<file path="src/rtl/mem_bus_arbiter.sv">
// -----------------------------------------------------------------------------
// mem_bus_arbiter
//
// Shares the single multiplexed external memory bus between the fetch port
// (instruction reads) and the data port (loads/stores). Each granted request
// runs a complete ADDR -> (WAIT x WAIT_CYCLES) -> DATA transaction. When both
// ports request in the same IDLE cycle, the port that was not granted last
// wins.
//
// Ports:
//   clk, reset            clock; synchronous active-high reset
//   f_req/f_addr/f_space  fetch request (level), address, 0=ROM 1=RAM
//   f_done/f_rdata        fetch completion pulse and fetched byte
//   d_req/d_we/d_addr/d_wdata/d_space
//                         data request (level), write enable, address,
//                         write data, 0=ROM 1=RAM
//   d_done/d_err/d_rdata  data completion pulse, ROM-write error pulse, read
//                         byte
//   bus_in                external read data
//   bus_out               address (address phase) or write data (data phase)
//   rom_ram               0=ROM 1=RAM select
//   addr_data             0=address phase, 1=data phase
//   bus_we                write strobe, data phase only
//   bus_active            high during ADDR/WAIT/DATA
// -----------------------------------------------------------------------------
module mem_bus_arbiter #(
    parameter int BITS        = 8,
    parameter int WAIT_CYCLES = 0
) (
    input  logic            clk,
    input  logic            reset,
    input  logic            f_req,
    input  logic [BITS-1:0] f_addr,
    input  logic            f_space,
    output logic            f_done,
    output logic [BITS-1:0] f_rdata,
    input  logic            d_req,
    input  logic            d_we,
    input  logic [BITS-1:0] d_addr,
    input  logic [BITS-1:0] d_wdata,
    input  logic            d_space,
    output logic            d_done,
    output logic            d_err,
    output logic [BITS-1:0] d_rdata,
    input  logic [BITS-1:0] bus_in,
    output logic [BITS-1:0] bus_out,
    output logic            rom_ram,
    output logic            addr_data,
    output logic            bus_we,
    output logic            bus_active
);

    typedef enum logic [1:0] {
        ST_IDLE = 2'd0,
        ST_ADDR = 2'd1,
        ST_WAIT = 2'd2,
        ST_DATA = 2'd3
    } state_t;

    localparam logic       GNT_F     = 1'b0;
    localparam logic       GNT_D     = 1'b1;
    localparam logic       HAS_WAIT  = (WAIT_CYCLES > 0);
    localparam logic [3:0] WAIT_LOAD = 4'(WAIT_CYCLES);

    state_t          state_r, state_s;
    logic            grant_r, grant_s;
    logic            last_grant_r, last_grant_s;
    logic [BITS-1:0] addr_r, addr_s;
    logic [BITS-1:0] wdata_r, wdata_s;
    logic            space_r, space_s;
    logic            we_r, we_s;
    logic [3:0]      wait_cnt_r, wait_cnt_s;
    logic            pick_d_s;

    logic [BITS-1:0] bus_out_s;
    logic            rom_ram_s;
    logic            addr_data_s;
    logic            bus_we_s;
    logic            bus_active_s;

    logic            in_data_s;

    // Next-state, arbitration and request-field latching
    always_comb begin
        state_s      = state_r;
        grant_s      = grant_r;
        last_grant_s = last_grant_r;
        addr_s       = addr_r;
        wdata_s      = wdata_r;
        space_s      = space_r;
        we_s         = we_r;
        wait_cnt_s   = wait_cnt_r;
        // Round-robin: on a tie, data wins only if fetch was granted last.
        pick_d_s     = d_req && (!f_req || (last_grant_r == GNT_F));

        case (state_r)
            ST_IDLE: begin
                if (f_req || d_req) begin
                    if (pick_d_s) begin
                        addr_s  = d_addr;
                        wdata_s = d_wdata;
                        space_s = d_space;
                        we_s    = d_we;
                        grant_s = GNT_D;
                    end else begin
                        addr_s  = f_addr;
                        wdata_s = {BITS{1'b0}};
                        space_s = f_space;
                        we_s    = 1'b0;
                        grant_s = GNT_F;
                    end
                    last_grant_s = grant_s;
                    state_s      = ST_ADDR;
                end else begin
                    state_s = ST_IDLE;
                end
            end
            ST_ADDR: begin
                if (HAS_WAIT) begin
                    state_s    = ST_WAIT;
                    wait_cnt_s = WAIT_LOAD;
                end else begin
                    state_s = ST_DATA;
                end
            end
            ST_WAIT: begin
                // Counter holds the number of WAIT cycles still to go, this one included.
                if (wait_cnt_r <= 4'd1) begin
                    state_s = ST_DATA;
                end else begin
                    wait_cnt_s = wait_cnt_r - 4'd1;
                end
            end
            ST_DATA: begin
                state_s = ST_IDLE;
            end
            default: begin
                state_s = ST_IDLE;
            end
        endcase
    end

    // Bus output decode for the upcoming cycle, so the outputs can be registered
    always_comb begin
        bus_out_s    = {BITS{1'b0}};
        rom_ram_s    = 1'b0;
        addr_data_s  = 1'b0;
        bus_we_s     = 1'b0;
        bus_active_s = 1'b0;
        case (state_s)
            ST_IDLE: begin
                bus_active_s = 1'b0;
            end
            ST_ADDR: begin
                bus_out_s    = addr_s;
                rom_ram_s    = space_s;
                bus_active_s = 1'b1;
            end
            ST_WAIT: begin
                bus_out_s    = we_s ? wdata_s : {BITS{1'b0}};
                rom_ram_s    = space_s;
                addr_data_s  = 1'b1;
                bus_active_s = 1'b1;
            end
            ST_DATA: begin
                bus_out_s    = we_s ? wdata_s : {BITS{1'b0}};
                rom_ram_s    = space_s;
                addr_data_s  = 1'b1;
                bus_active_s = 1'b1;
                // ROM is never strobed; the write is flagged as an error instead.
                bus_we_s     = we_s && space_s;
            end
            default: begin
                bus_active_s = 1'b0;
            end
        endcase
    end

    assign in_data_s = (state_r == ST_DATA);

    // State, grant, latched fields, wait counter and bus output registers
    always_ff @(posedge clk) begin
        if (reset) begin
            state_r      <= ST_IDLE;
            grant_r      <= GNT_F;
            last_grant_r <= GNT_D;
            addr_r       <= {BITS{1'b0}};
            wdata_r      <= {BITS{1'b0}};
            space_r      <= 1'b0;
            we_r         <= 1'b0;
            wait_cnt_r   <= 4'd0;
            bus_out      <= {BITS{1'b0}};
            rom_ram      <= 1'b0;
            addr_data    <= 1'b0;
            bus_we       <= 1'b0;
            bus_active   <= 1'b0;
        end else begin
            state_r      <= state_s;
            grant_r      <= grant_s;
            last_grant_r <= last_grant_s;
            addr_r       <= addr_s;
            wdata_r      <= wdata_s;
            space_r      <= space_s;
            we_r         <= we_s;
            wait_cnt_r   <= wait_cnt_s;
            bus_out      <= bus_out_s;
            rom_ram      <= rom_ram_s;
            addr_data    <= addr_data_s;
            bus_we       <= bus_we_s;
            bus_active   <= bus_active_s;
        end
    end

    // Completion pulses and read-data capture at the edge that ends DATA
    always_ff @(posedge clk) begin
        if (reset) begin
            f_done  <= 1'b0;
            d_done  <= 1'b0;
            d_err   <= 1'b0;
            f_rdata <= {BITS{1'b0}};
            d_rdata <= {BITS{1'b0}};
        end else begin
            f_done <= in_data_s && (grant_r == GNT_F);
            d_done <= in_data_s && (grant_r == GNT_D);
            d_err  <= in_data_s && (grant_r == GNT_D) && we_r && !space_r;
            if (in_data_s && (grant_r == GNT_F)) begin
                f_rdata <= bus_in;
            end
            if (in_data_s && (grant_r == GNT_D) && !we_r) begin
                d_rdata <= bus_in;
            end
        end
    end

endmodule

</file>
<file path="config.mk">
export PLATFORM = asap7
export DESIGN_NAME = mem_bus_arbiter
export DESIGN_NICKNAME = d
export VERILOG_FILES = /design/src/rtl/mem_bus_arbiter.sv
export SDC_FILE = /design/constraint.sdc
export NUM_CORES = 1
export LEC_CHECK = 0
export BUFFER_PORTS_ARGS = -buffer_cell BUFx2_ASAP7_75t_R
export CORE_AREA = 1 1 9.9 10.1
export CORNER = TC
export CTS_BUF_LIST = BUFx4_ASAP7_75t_R BUFx8_ASAP7_75t_R BUFx16f_ASAP7_75t_R
export DETAILED_ROUTE_END_ITERATION = 6
export DIE_AREA = 0 0 10.9 11.1
export HOLD_SLACK_MARGIN = 8.0
export SYNTH_ARGS = -nofsm -noshare
export SYNTH_HDL_FRONTEND = slang
export SYNTH_SLANG_ARGS = --single-unit
</file>
<file path="constraint.sdc">
# times in ps, capacitances in fF
create_clock -name clk -period 505 [get_ports clk]
set_input_delay 25.25 -clock clk [delete_from_list [all_inputs] [get_ports clk]]
set_output_delay 25.25 -clock clk [all_outputs]
set_load 0.5 [all_outputs]
</file>
==> summary.txt, run 1 <==
Floorplanning
  • IO Count: 70
  • Core Area: 78.9 sq um
  • Die H: 11.1 um
  • Initial Utilization: 0.384
  • Die area: between 100 and 150 sq um
  • Row cnt: 33
  • Die width: 10.9 um

Timing
  • Slew Viols, Final: 0
  • Final min period: 293 ps
  • Final TNS setup: 0 ps
  • RSZ-0062 raised after global routing: no
  • Setup-failing EPs final: 0
  • Clk_skew: 3.21 ps
  • Period utilisation layout: 0.580
  • Final hold vios: 0
  • Fmax: 3.41 GHz
  • Worst-margin pin slew: 187 ps
  • Rel. slew slack: 0.416

Min path
  • Hold crit path type: input pin to flip-flop

Final layout
  • # fillers: 453
  • Diode count: 0
  • Fin nets: between 300 and 400
  • P&R area growth vs syn: 26.6%
  • Proportion of layout cells with a drive suffix above 1: 0.506

Outcome
  • Status: completed

CTS
  • Skew-Pair Late Insertion Delay: 57 ps
  • CTS-repair resized insts: 0
  • H-tree depth: 2
  • CTS tree: done
  • Clk sinks: between 40 and 50
  • Postcts setup bufs: 0
  • # hold bufs at CTS: 20
  • Clk slew on worst S/H paths: about 26 ps
  • Root Driver: BUFx4
  • TritonCTS buffer count: 5
  • Clk buf depth: 2

Power and ir drop
  • Leakage: approximately 35 nW
  • Power Dens Cells: 8800 nW/um^2
  • Tot Pwr: 0.337 mW
  • VDD IR max: 2.16 mV

Placement
  • Routability cong.: 0.506
  • Hpwl dp: 436 um
  • Input/output buffers: 69

Synthesis
  • Most frequent cell after synthesis: DFFHQNx1
  • Top_reg_cell synth: DFFHQNx1
  • Cell taking the most area after synthesis: DFFHQNx1
  • Yosys reg bits: 48
  • Register area share after synthesis: 0.462
  • Commonest cells in the synthesized netlist: DFFHQNx1 (48), INVx1 (45), OA211x2 (27)
  • Mapped Nets: 271
  • Synth warn: 1
  • Synth top area cells: DFFHQNx1 (46%), OA211x2 (10%), INVx1 (6.5%)
  • Mapped Cells: between 200 and 250
  • Synth top area share: 0.462
  • Synth cell types: 22
  • Syn_area_per_cell: 0.131 sq um
  • Ys async rst share: 0
  • Syn Std Cell Area: 30.3 sq um

Worst setup path
  • FF-to-FF path depth: 5
  • Origin of the worst setup path: state_r[0]
  • Top delay family on crit path: compound AO/OA/AOI/OAI gates
  • Worst-path fanout max: 11
  • Worst setup path end: bus_out[1]
  • Cell chain of the critical path: OA211x2 -> OA211x2 -> AO22x1 -> AO22x1 -> AND2x2
  • Worst path arrival time: 347 ps
  • Worst path depth: 5
  • Critical path type: flip-flop to flip-flop
  • Launch point of the worst reg-to-reg path: state_r[0]
  • Element type at the critical path end: flip-flop
  • Crit-path max cell delay: between 70 and 80 ps
  • R2R Path End: bus_out[1]
  • Crit start category: flip-flop
  • FF-to-FF setup slack: between 200 and 250 ps
  • Worst path required time: roughly 560 ps
  • CP max-delay cell: DFFHQNx1
  • Worst path bufs/invs: 0

Drt
  • Residual DRC: 0
  • WL/cell: 1.53 um
  • Drt total wl: 580 um
  • DR iter-0 viols: 31
  • Via count: roughly 2,200
  • Via density: 5.73
  • DR pass1 iterations: 4
  • ANT nets after route: 0

Global routing
  • GRT Util Overall: 0.0613
  • First-pass GRT wire length: between 900 and 1000 um
  • Global route overflow: 0
  • Vias in the first global route: 2,196
  • Largest net degree at the start of global routing: 32

Job
  • Max-cap violations: 0
-- layout make-up --
type                    count  area [sq um]  area share
flip-flops and latches     48          14.0       0.365
clock buffers               8         0.889      0.0232
multi-input cells         124          13.1       0.341
inverters                  45          1.97      0.0513
repair buffers             89          6.49       0.169
well taps                  66          1.92      0.0502
-- metrics by stage --
step | setup slack (ps) | util | std cells | hold slack (ps) | instance area, sq um
2_1_floorplan | 255 | - | 232 | 44.7 | 30.3
3_3_place_gp | 219 | 0.456 | 352 | 56.2 | 36.0
3_5_place_dp | 218 | 0.456 | 352 | 56.3 | 36.0
4_1_cts | 212 | 0.486 | 380 | 14.6 | 38.3
5_1_grt | 206 | 0.486 | 380 | 12.9 | 38.3
6_report | 212 | 0.486 | 380 | 14.7 | 38.3
-- worst min-delay path, cell delays in order --
cell and delay [ps]:
BUFx2 15, BUFx2 18, OA211x2 30
-- worst min path at each step --
| stage | from | depth (start not counted) | slack [ps] | end |
|---|---|---|---|---|
| detailed placement | reset | 2 | 56 | addr_data |
| floorplan | bus_in[0] | 1 | 45 | d_rdata[0] |
| finish | bus_in[0] | 3 | 15 | d_rdata[0] |
| global placement | space_r | 1 | 56 | d_err |
| global route | bus_in[0] | 3 | 13 | d_rdata[0] |
| CTS | bus_in[0] | 3 | 15 | d_rdata[0] |
-- power breakdown --
group / switching, mW / internal, mW
combinational: 0.0537 / 0.0582
sequential: 0.0144 / 0.146
clock: 0.0330 / 0.0315
-- layout by cell type (no fill, tap or decap), drive strengths merged --
master  instances
BUF            97
DFFHQN         48
INV            45
OA211          27
AND2           21
NAND2          17
AO22           17
AO21           11
NOR2           10
AND3            5
OR3             4
XNOR2           3
OAI21           2
OA21            2
NAND3           1
AOI21           1
AOI211          1
AND5            1
OR2             1
-- per-layer routing --
| layer | global-route usage | vias to the layer above | wire length (um) |
|---|---|---|---|
| M1 | - | 916 | - |
| M2 | 0.125 | 1082 | 226 |
| M3 | 0.120 | 118 | 268 |
| M4 | 0.0168 | 61 | 32 |
| M5 | 0.0382 | 0 | 53 |
| M6 | 0 | 0 | 0 |
| M7 | 0 | - | 0 |
-- state kept, by name (all words and copies together) (netlist names), 4 cells and up --
name and flops:
d_rdata 8, bus_out 8, wait_cnt_r 4, f_rdata 8, wdata_r 8
-- logic make-up after synthesis --
| logic type | share of synthesized area |
|---|---|
| flip-flops | 0.462 |
| AO/OA/AOI/OAI | 0.237 |
| buffers and inverters | 0.106 |
| XOR/XNOR | 0.0159 |
| AND/OR/NAND/NOR | 0.179 |
(Power assumes the default switching activity.)
==> run 2, diff against run 1 <==
==> constraint.sdc (replaced) <==
# times in ps, capacitances in fF
create_clock -name clk -period 280 [get_ports clk]
set_input_delay 14 -clock clk [delete_from_list [all_inputs] [get_ports clk]]
set_output_delay 14 -clock clk [all_outputs]
set_load 0.5 [all_outputs]
==> summary.txt, run 2 (synthesis results as in run 1) <==
Floorplanning
  • Die width: 10.9 um (unchanged)
  • Core Area: 78.9 sq um (unchanged)
  • IO Count: 70 (unchanged)
  • Row cnt: 33 (unchanged)
  • Die H: 11.1 um (unchanged)
  • Initial Utilization: 0.384 (unchanged)
  • Die area: 121 sq um (unchanged)

Timing
  • Fmax: 3.89 GHz (+14%)
  • Clk_skew: 3.34 ps (+0.126 ps)
  • Final hold vios: 0 (unchanged)
  • Setup-failing EPs final: 0 (unchanged)
  • Worst setup margin: 23.0 ps (-189 ps)
  • RSZ-0062 raised after global routing: no
  • Slew Viols, Final: 0 (unchanged)
  • Final min period: 257 ps (-36.1 ps)
  • Rel. slew slack: 0.543 (+0.127)
  • Period utilisation layout: 0.918 (+0.337)
  • Worst-margin pin slew: 146 ps (-40.6 ps)
  • Final TNS setup: 0 ps (unchanged)

Worst setup path
  • CP max-delay cell: DFFHQNx1
  • Launch point of the worst reg-to-reg path: addr_data
  • R2R Path End: bus_out[1]
  • Worst path depth: 5 (unchanged)
  • Critical path type: flip-flop to flip-flop
  • Crit-path max cell delay: 71 ps (-9 ps)
  • Element type at the critical path end: flip-flop
  • Cell chain of the critical path: OA211x2 -> OA211x2 -> AO22x1 -> AO22x1 -> AND2x2
  • Worst path bufs/invs: 0 (unchanged)
  • FF-to-FF setup slack: 23 ps (-189 ps)
  • Worst path arrival time: 312 ps (-34 ps)
  • Worst-path fanout max: 11 (unchanged)
  • Top delay family on crit path: compound AO/OA/AOI/OAI gates
  • Crit start category: flip-flop
  • Worst setup path end: bus_out[1]
  • Worst path required time: 335 ps (-223 ps)
  • Origin of the worst setup path: addr_data
  • FF-to-FF path depth: 5 (unchanged)

Final layout
  • Fin nets: 371 (+5.4%)
  • Diode count: 0 (unchanged)
  • Most common cell after layout, fill and taps aside: BUFx2
  • Non-filler instance count after layout: 399 (+5.0%)
  • Proportion of layout cells with a drive suffix above 1: 0.535 (+0.0282)
  • # fillers: 440 (-2.9%)
  • P&R area growth vs syn: 31.0%
  • Finished Cell Area: 39.7 sq um (+3.4%)
  • Most frequent cells in the layout: BUFx2 (103), DFFHQNx1 (48), INVx1 (45)
  • Final core occ: 0.503 (+0.0166)

Drt
  • Via count: 2,327 (+6.9%)
  • Drt total wl: 615 um (+6.0%)
  • Via density: 5.83 (+1.8%)
  • DR pass1 iterations: 3 (-1)
  • ANT nets after route: 0 (unchanged)
  • Residual DRC: 0 (unchanged)
  • DR iter-0 viols: 38 (+23%)
  • WL/cell: 1.54 um (+0.99%)

CTS
  • Clk slew on worst S/H paths: 26 ps (about the same)
  • # hold bufs at CTS: 29 (+45%)
  • Skew-Pair Late Insertion Delay: 57 ps (about the same)
  • Root Driver: BUFx4
  • TritonCTS buffer count: 5 (unchanged)
  • Clk sinks: 48 (unchanged)
  • CTS-repair resized insts: 0 (unchanged)
  • Clk buf depth: 2 (unchanged)
  • Postcts setup bufs: 0 (unchanged)
  • CTS tree: done
  • H-tree depth: 2 (unchanged)

Placement
  • Setup WS pre-CTS: 27.6 ps (-190 ps)
  • Input/output buffers: 69 (unchanged)
  • Hpwl dp: 445 um (+1.9%)
  • Routability cong.: 0.499 (-1.3%)
  • Cells after DPL: 357 (+1.4%)
  • Dpl cell area: 36.4 sq um (+1.2%)

Outcome
  • Status: completed

Global routing
  • GRT Util Overall: 0.0628 (+0.00147)
  • Largest net degree at the start of global routing: 20 (-38%)
  • First-pass GRT wire length: 985 um (+3.4%)
  • Vias in the first global route: 2,320 (+5.6%)
  • Global route overflow: 0 (unchanged)

Power and ir drop
  • Power Dens Cells: 15,400 nW/um^2 (+75%)
  • Leakage: 36.0 nW (+3.9%)
  • VDD IR max: 4.97 mV (+130%)

Min path
  • Hold crit path type: input pin to flip-flop
  • Hold wc startpoint: f_addr[6]

Job
  • Max-cap violations: 0 (unchanged)
==> run 2: changes by cell type in the layout (fill, tap and decap cells not counted) <==
cell / delta
INVx3: +1
BUFx4: -1
INVx2: +1
BUFx8: -1
BUFx3: +5
BUFx2: +14
==> run 2: final cells by class <==
cell class	instances	area, sq um	share of cell area
flip-flops and latches	48	14.0	0.353
multi-input cells	124	13.1	0.330
repair buffers	108	7.95	0.200
inverters	45	1.97	0.0496
well taps	66	1.92	0.0485
clock buffers	6	0.612	0.0154
clock inverters	2	0.131	0.00331
==> run 2: power breakdown <==
part / internal (mW) / switching, mW / total [mW]
sequential: 0.264 / 0.0213 / 0.285
combinational: 0.116 / 0.106 / 0.222
clock: 0.0412 / 0.0631 / 0.104
==> run 2: worst min-delay path by stage <==
stage	cells after the start	to	slack (ps)
after global placement	2	f_done	46
after detailed placement	2	f_done	46
after floorplan	1	d_rdata[0]	33
after global routing	4	wdata_r[2]	9
final	4	bus_out[6]	10
after CTS	4	wdata_r[7]	8
==> run 2: metal layers <==
layer  global-route usage  vias to the layer above  share of wire  wire, um
M6                      0                        0              0         0
M1                      -                      954              -         -
M7                      0                        -              0         0
M5                 0.0289                        0          0.070        43
M2                  0.128                     1180           0.38       234
M3                  0.129                      135           0.49       299
M4                 0.0197                       58          0.062        38
==> run 2: worst reg2reg max path: cells and delay by family, from the launching register on <==
family           cells  stage delay (ps)
AO/OA/AOI/OAI        4              166
flip-flops           1               70
AND/OR/NAND/NOR      1               19
==> run 2: per-stage QoR <==
step           total power [mW]  hold slack [ps]
2_1_floorplan             0.461             33.4
3_3_place_gp              0.509             45.7
3_5_place_dp              0.510             46.2
4_1_cts                   0.616             8.29
5_1_grt                   0.635             8.63
6_report                  0.612             9.60
==> run 3, diff against run 2 <==
--- a/config.mk
+++ b/config.mk
@@ -12,6 +12,7 @@
 export DETAILED_ROUTE_END_ITERATION = 6
 export DIE_AREA = 0 0 10.9 11.1
 export HOLD_SLACK_MARGIN = 8.0
+export PLACE_DENSITY_LB_ADDON = 0.05
 export SYNTH_ARGS = -nofsm -noshare
 export SYNTH_HDL_FRONTEND = slang
 export SYNTH_SLANG_ARGS = --single-unit
==> constraint.sdc (replaced) <==
# times in ps, capacitances in fF
create_clock -name clk -period 210 [get_ports clk]
set_input_delay 10.5 -clock clk [delete_from_list [all_inputs] [get_ports clk]]
set_output_delay 10.5 -clock clk [all_outputs]
set_load 0.5 [all_outputs]
==> summary.txt, run 3 (synthesis results as in run 1) <==
Outcome
  • Status: finished, violations left
  • Failing checks: negative setup slack

Drt
  • Via density: 5.61 (-3.9%)
  • DR iter-0 viols: 51 (+34%)
  • Drt total wl: 671 um (+9.1%)
  • Residual DRC: 0 (unchanged)
  • Via count: 2,433 (+4.6%)
  • WL/cell: 1.55 um (+0.31%)
  • ANT nets after route: 0 (unchanged)
  • DR pass1 iterations: 2 (-1)

Job
  • Max-cap violations: 0 (unchanged)

Final layout
  • Proportion of layout cells with a drive suffix above 1: 0.595 (+0.0606)
  • Non-filler instance count after layout: 434 (+8.8%)
  • P&R area growth vs syn: 45.0%
  • Most common cell after layout, fill and taps aside: BUFx2
  • Diode count: 0 (unchanged)
  • # fillers: 480 (+9.1%)
  • Fin nets: 406 (+9.4%)
  • Most frequent cells in the layout: BUFx2 (114), DFFHQNx1 (48), INVx1 (44)
  • Finished Cell Area: 43.9 sq um (+11%)
  • Final core occ: 0.556 (+0.0538)
  • Area occupied by multi-input gates: 14.0 sq um (+7.4%)
  • FF+latch area: 14.0 sq um (unchanged)

Floorplanning
  • Die area: 121 sq um (unchanged)
  • Core Area: 78.9 sq um (unchanged)
  • Die H: 11.1 um (unchanged)
  • Die width: 10.9 um (unchanged)
  • Initial Utilization: 0.384 (unchanged)
  • IO Count: 70 (unchanged)
  • Row cnt: 33 (unchanged)

Global routing
  • Largest net degree at the start of global routing: 18 (-10%)
  • First-pass GRT wire length: 1040 um (+5.5%)
  • Vias in the first global route: 2,399 (+3.4%)
  • GRT Util Overall: 0.0662 (+0.00342)
  • Global route overflow: 0 (unchanged)

CTS
  • Clk sinks: 48 (unchanged)
  • Clk buf depth: 2 (unchanged)
  • TritonCTS buffer count: 5 (unchanged)
  • Skew-Pair Late Insertion Delay: 57 ps (about the same)
  • CTS tree: done
  • H-tree depth: 2 (unchanged)
  • Root Driver: BUFx4
  • Clk slew on worst S/H paths: 27 ps (about the same)

Timing
  • Final min period: 225 ps (-32.2 ps)
  • Fmax: 4.45 GHz (+14%)
  • Rel. slew slack: 0.831 (+0.289)
  • Worst setup margin: -14.8 ps (-37.8 ps)
  • Slew Viols, Final: 0 (unchanged)
  • Clk_skew: 3.49 ps (+0.152 ps)
  • Hold_ws: 12.3 ps (+2.71 ps)
  • Period utilisation layout: 1.07 (+0.153)
  • Final hold vios: 0 (unchanged)
  • Setup-failing EPs final: 21 (+21)
  • Worst-margin pin slew: 54.0 ps (-92.4 ps)
  • RSZ-0062 raised after global routing: yes

Worst setup path
  • Top delay family on crit path: compound AO/OA/AOI/OAI gates
  • Worst path bufs/invs: 0 (unchanged)
  • Origin of the worst setup path: addr_data
  • Most frequent CP cell: OA211x2
  • FF-to-FF setup slack: -15 ps (-38 ps)
  • FF-to-FF path depth: 5 (unchanged)
  • Worst-path fanout max: 6 (-5)
  • Critical path type: flip-flop to flip-flop
  • Worst path arrival time: 281 ps (-32 ps)
  • Cell chain of the critical path: OA211x2 -> OA211x2 -> AO22x2 -> AO22x1 -> AND2x2
  • Crit start category: flip-flop
  • Worst path depth: 5 (unchanged)
  • Launch point of the worst reg-to-reg path: addr_data
  • Element type at the critical path end: flip-flop
  • Worst path required time: 266 ps (-69 ps)
  • Crit-path max cell delay: 55 ps (-15 ps)
  • CP max-delay cell: DFFHQNx1

Placement
  • Input/output buffers: 69 (unchanged)
  • Cells after DPL: 373 (+4.5%)
  • Hpwl dp: 453 um (+1.9%)
  • Dpl cell area: 38.1 sq um (+4.5%)
  • Routability cong.: 0.521 (+4.3%)

Power and ir drop
  • VDD IR max: 6.22 mV (+25%)
  • Leakage: 42.5 nW (+18%)
  • Power Dens Cells: 21,200 nW/um^2 (+37%)
  • Pint: 0.646 mW (+53%)
  • Seq pwr share: 0.402 (-0.064)
  • Switch Pwr: 0.283 mW (+48%)
  • Tot Pwr: 0.929 mW (+52%)
  • Gate power share: 0.417 (+0.054)
  • Clk pwr share: 0.180 (+0.010)
  • Switching part of the total: 0.304 (-0.00724)

Min path
  • Hold crit path type: input pin to flip-flop
  • WHS Path Cells: 5 (+1)
  • Hold wc startpoint: f_space
-- run 3: changes by cell type in the layout (fill, tap and decap cells not counted), moves of 2 or more --
cell     delta
AND2x4      +3
AND3x1      -2
AND2x2      -3
AND3x4      +2
BUFx2      +11
BUFx3      +14
BUFx6f      +7
NAND2x1     -2
NAND2x2     +2
-- run 3: what timing repair did --
item,4_1_cts,5_1_grt
hold buffers,44,0
setup buffers,1,4
pin swaps,6,8
endpoints found under the hold margin,43,0
gates resized for setup,8,4
endpoints found under the setup margin,23,22
gates cloned,2,2
-- run 3: layout make-up --
type / instances / area share
multi-input combinational: 127 / 0.320
sequential: 48 / 0.319
timing repair buffer: 140 / 0.250
inverter: 45 / 0.0452
tap: 66 / 0.0438
clock buffer: 6 / 0.0189
clock inverter: 2 / 0.00299
-- run 3: final timing paths --
check,to
max,bus_out[7]
max reg2reg,bus_out[7]
min,rom_ram
min reg2reg,d_err
-- run 3: through the flow --
stage	setup TNS, ps	worst slack [ps]
2_1_floorplan	-396	-34.6
3_5_place_dp	-328	-19.0
6_report	-149	-14.8
3_3_place_gp	-317	-18.3
5_1_grt	-278	-18.6
4_1_cts	-137	-16.8
-- run 3: power groups by stage --
stage          logic [mW]  clock network (mW)  registers, mW
5_1_grt             0.409               0.178          0.376
2_1_floorplan       0.236                   0          0.386
6_report            0.388               0.167          0.374
3_5_place_dp        0.327                   0          0.386
3_3_place_gp        0.329                   0          0.386
4_1_cts             0.363               0.171          0.374
-- run 3: metal layers --
metal | vias up | wire [um] | GRT usage
M6 | 0 | 0 | 0
M1 | 1030 | - | -
M2 | 1237 | 288 | 0.146
M3 | 118 | 304 | 0.130
M4 | 48 | 42 | 0.0220
M5 | 0 | 35 | 0.0243
M7 | - | 0 | 0
-- run 3: worst reg2reg max path, delay by kind of cell (launching register included) --
family,cells,stage delay [ps]
AO/OA/AOI/OAI,4,149
flip-flops,1,55
AND/OR/NAND/NOR,1,19
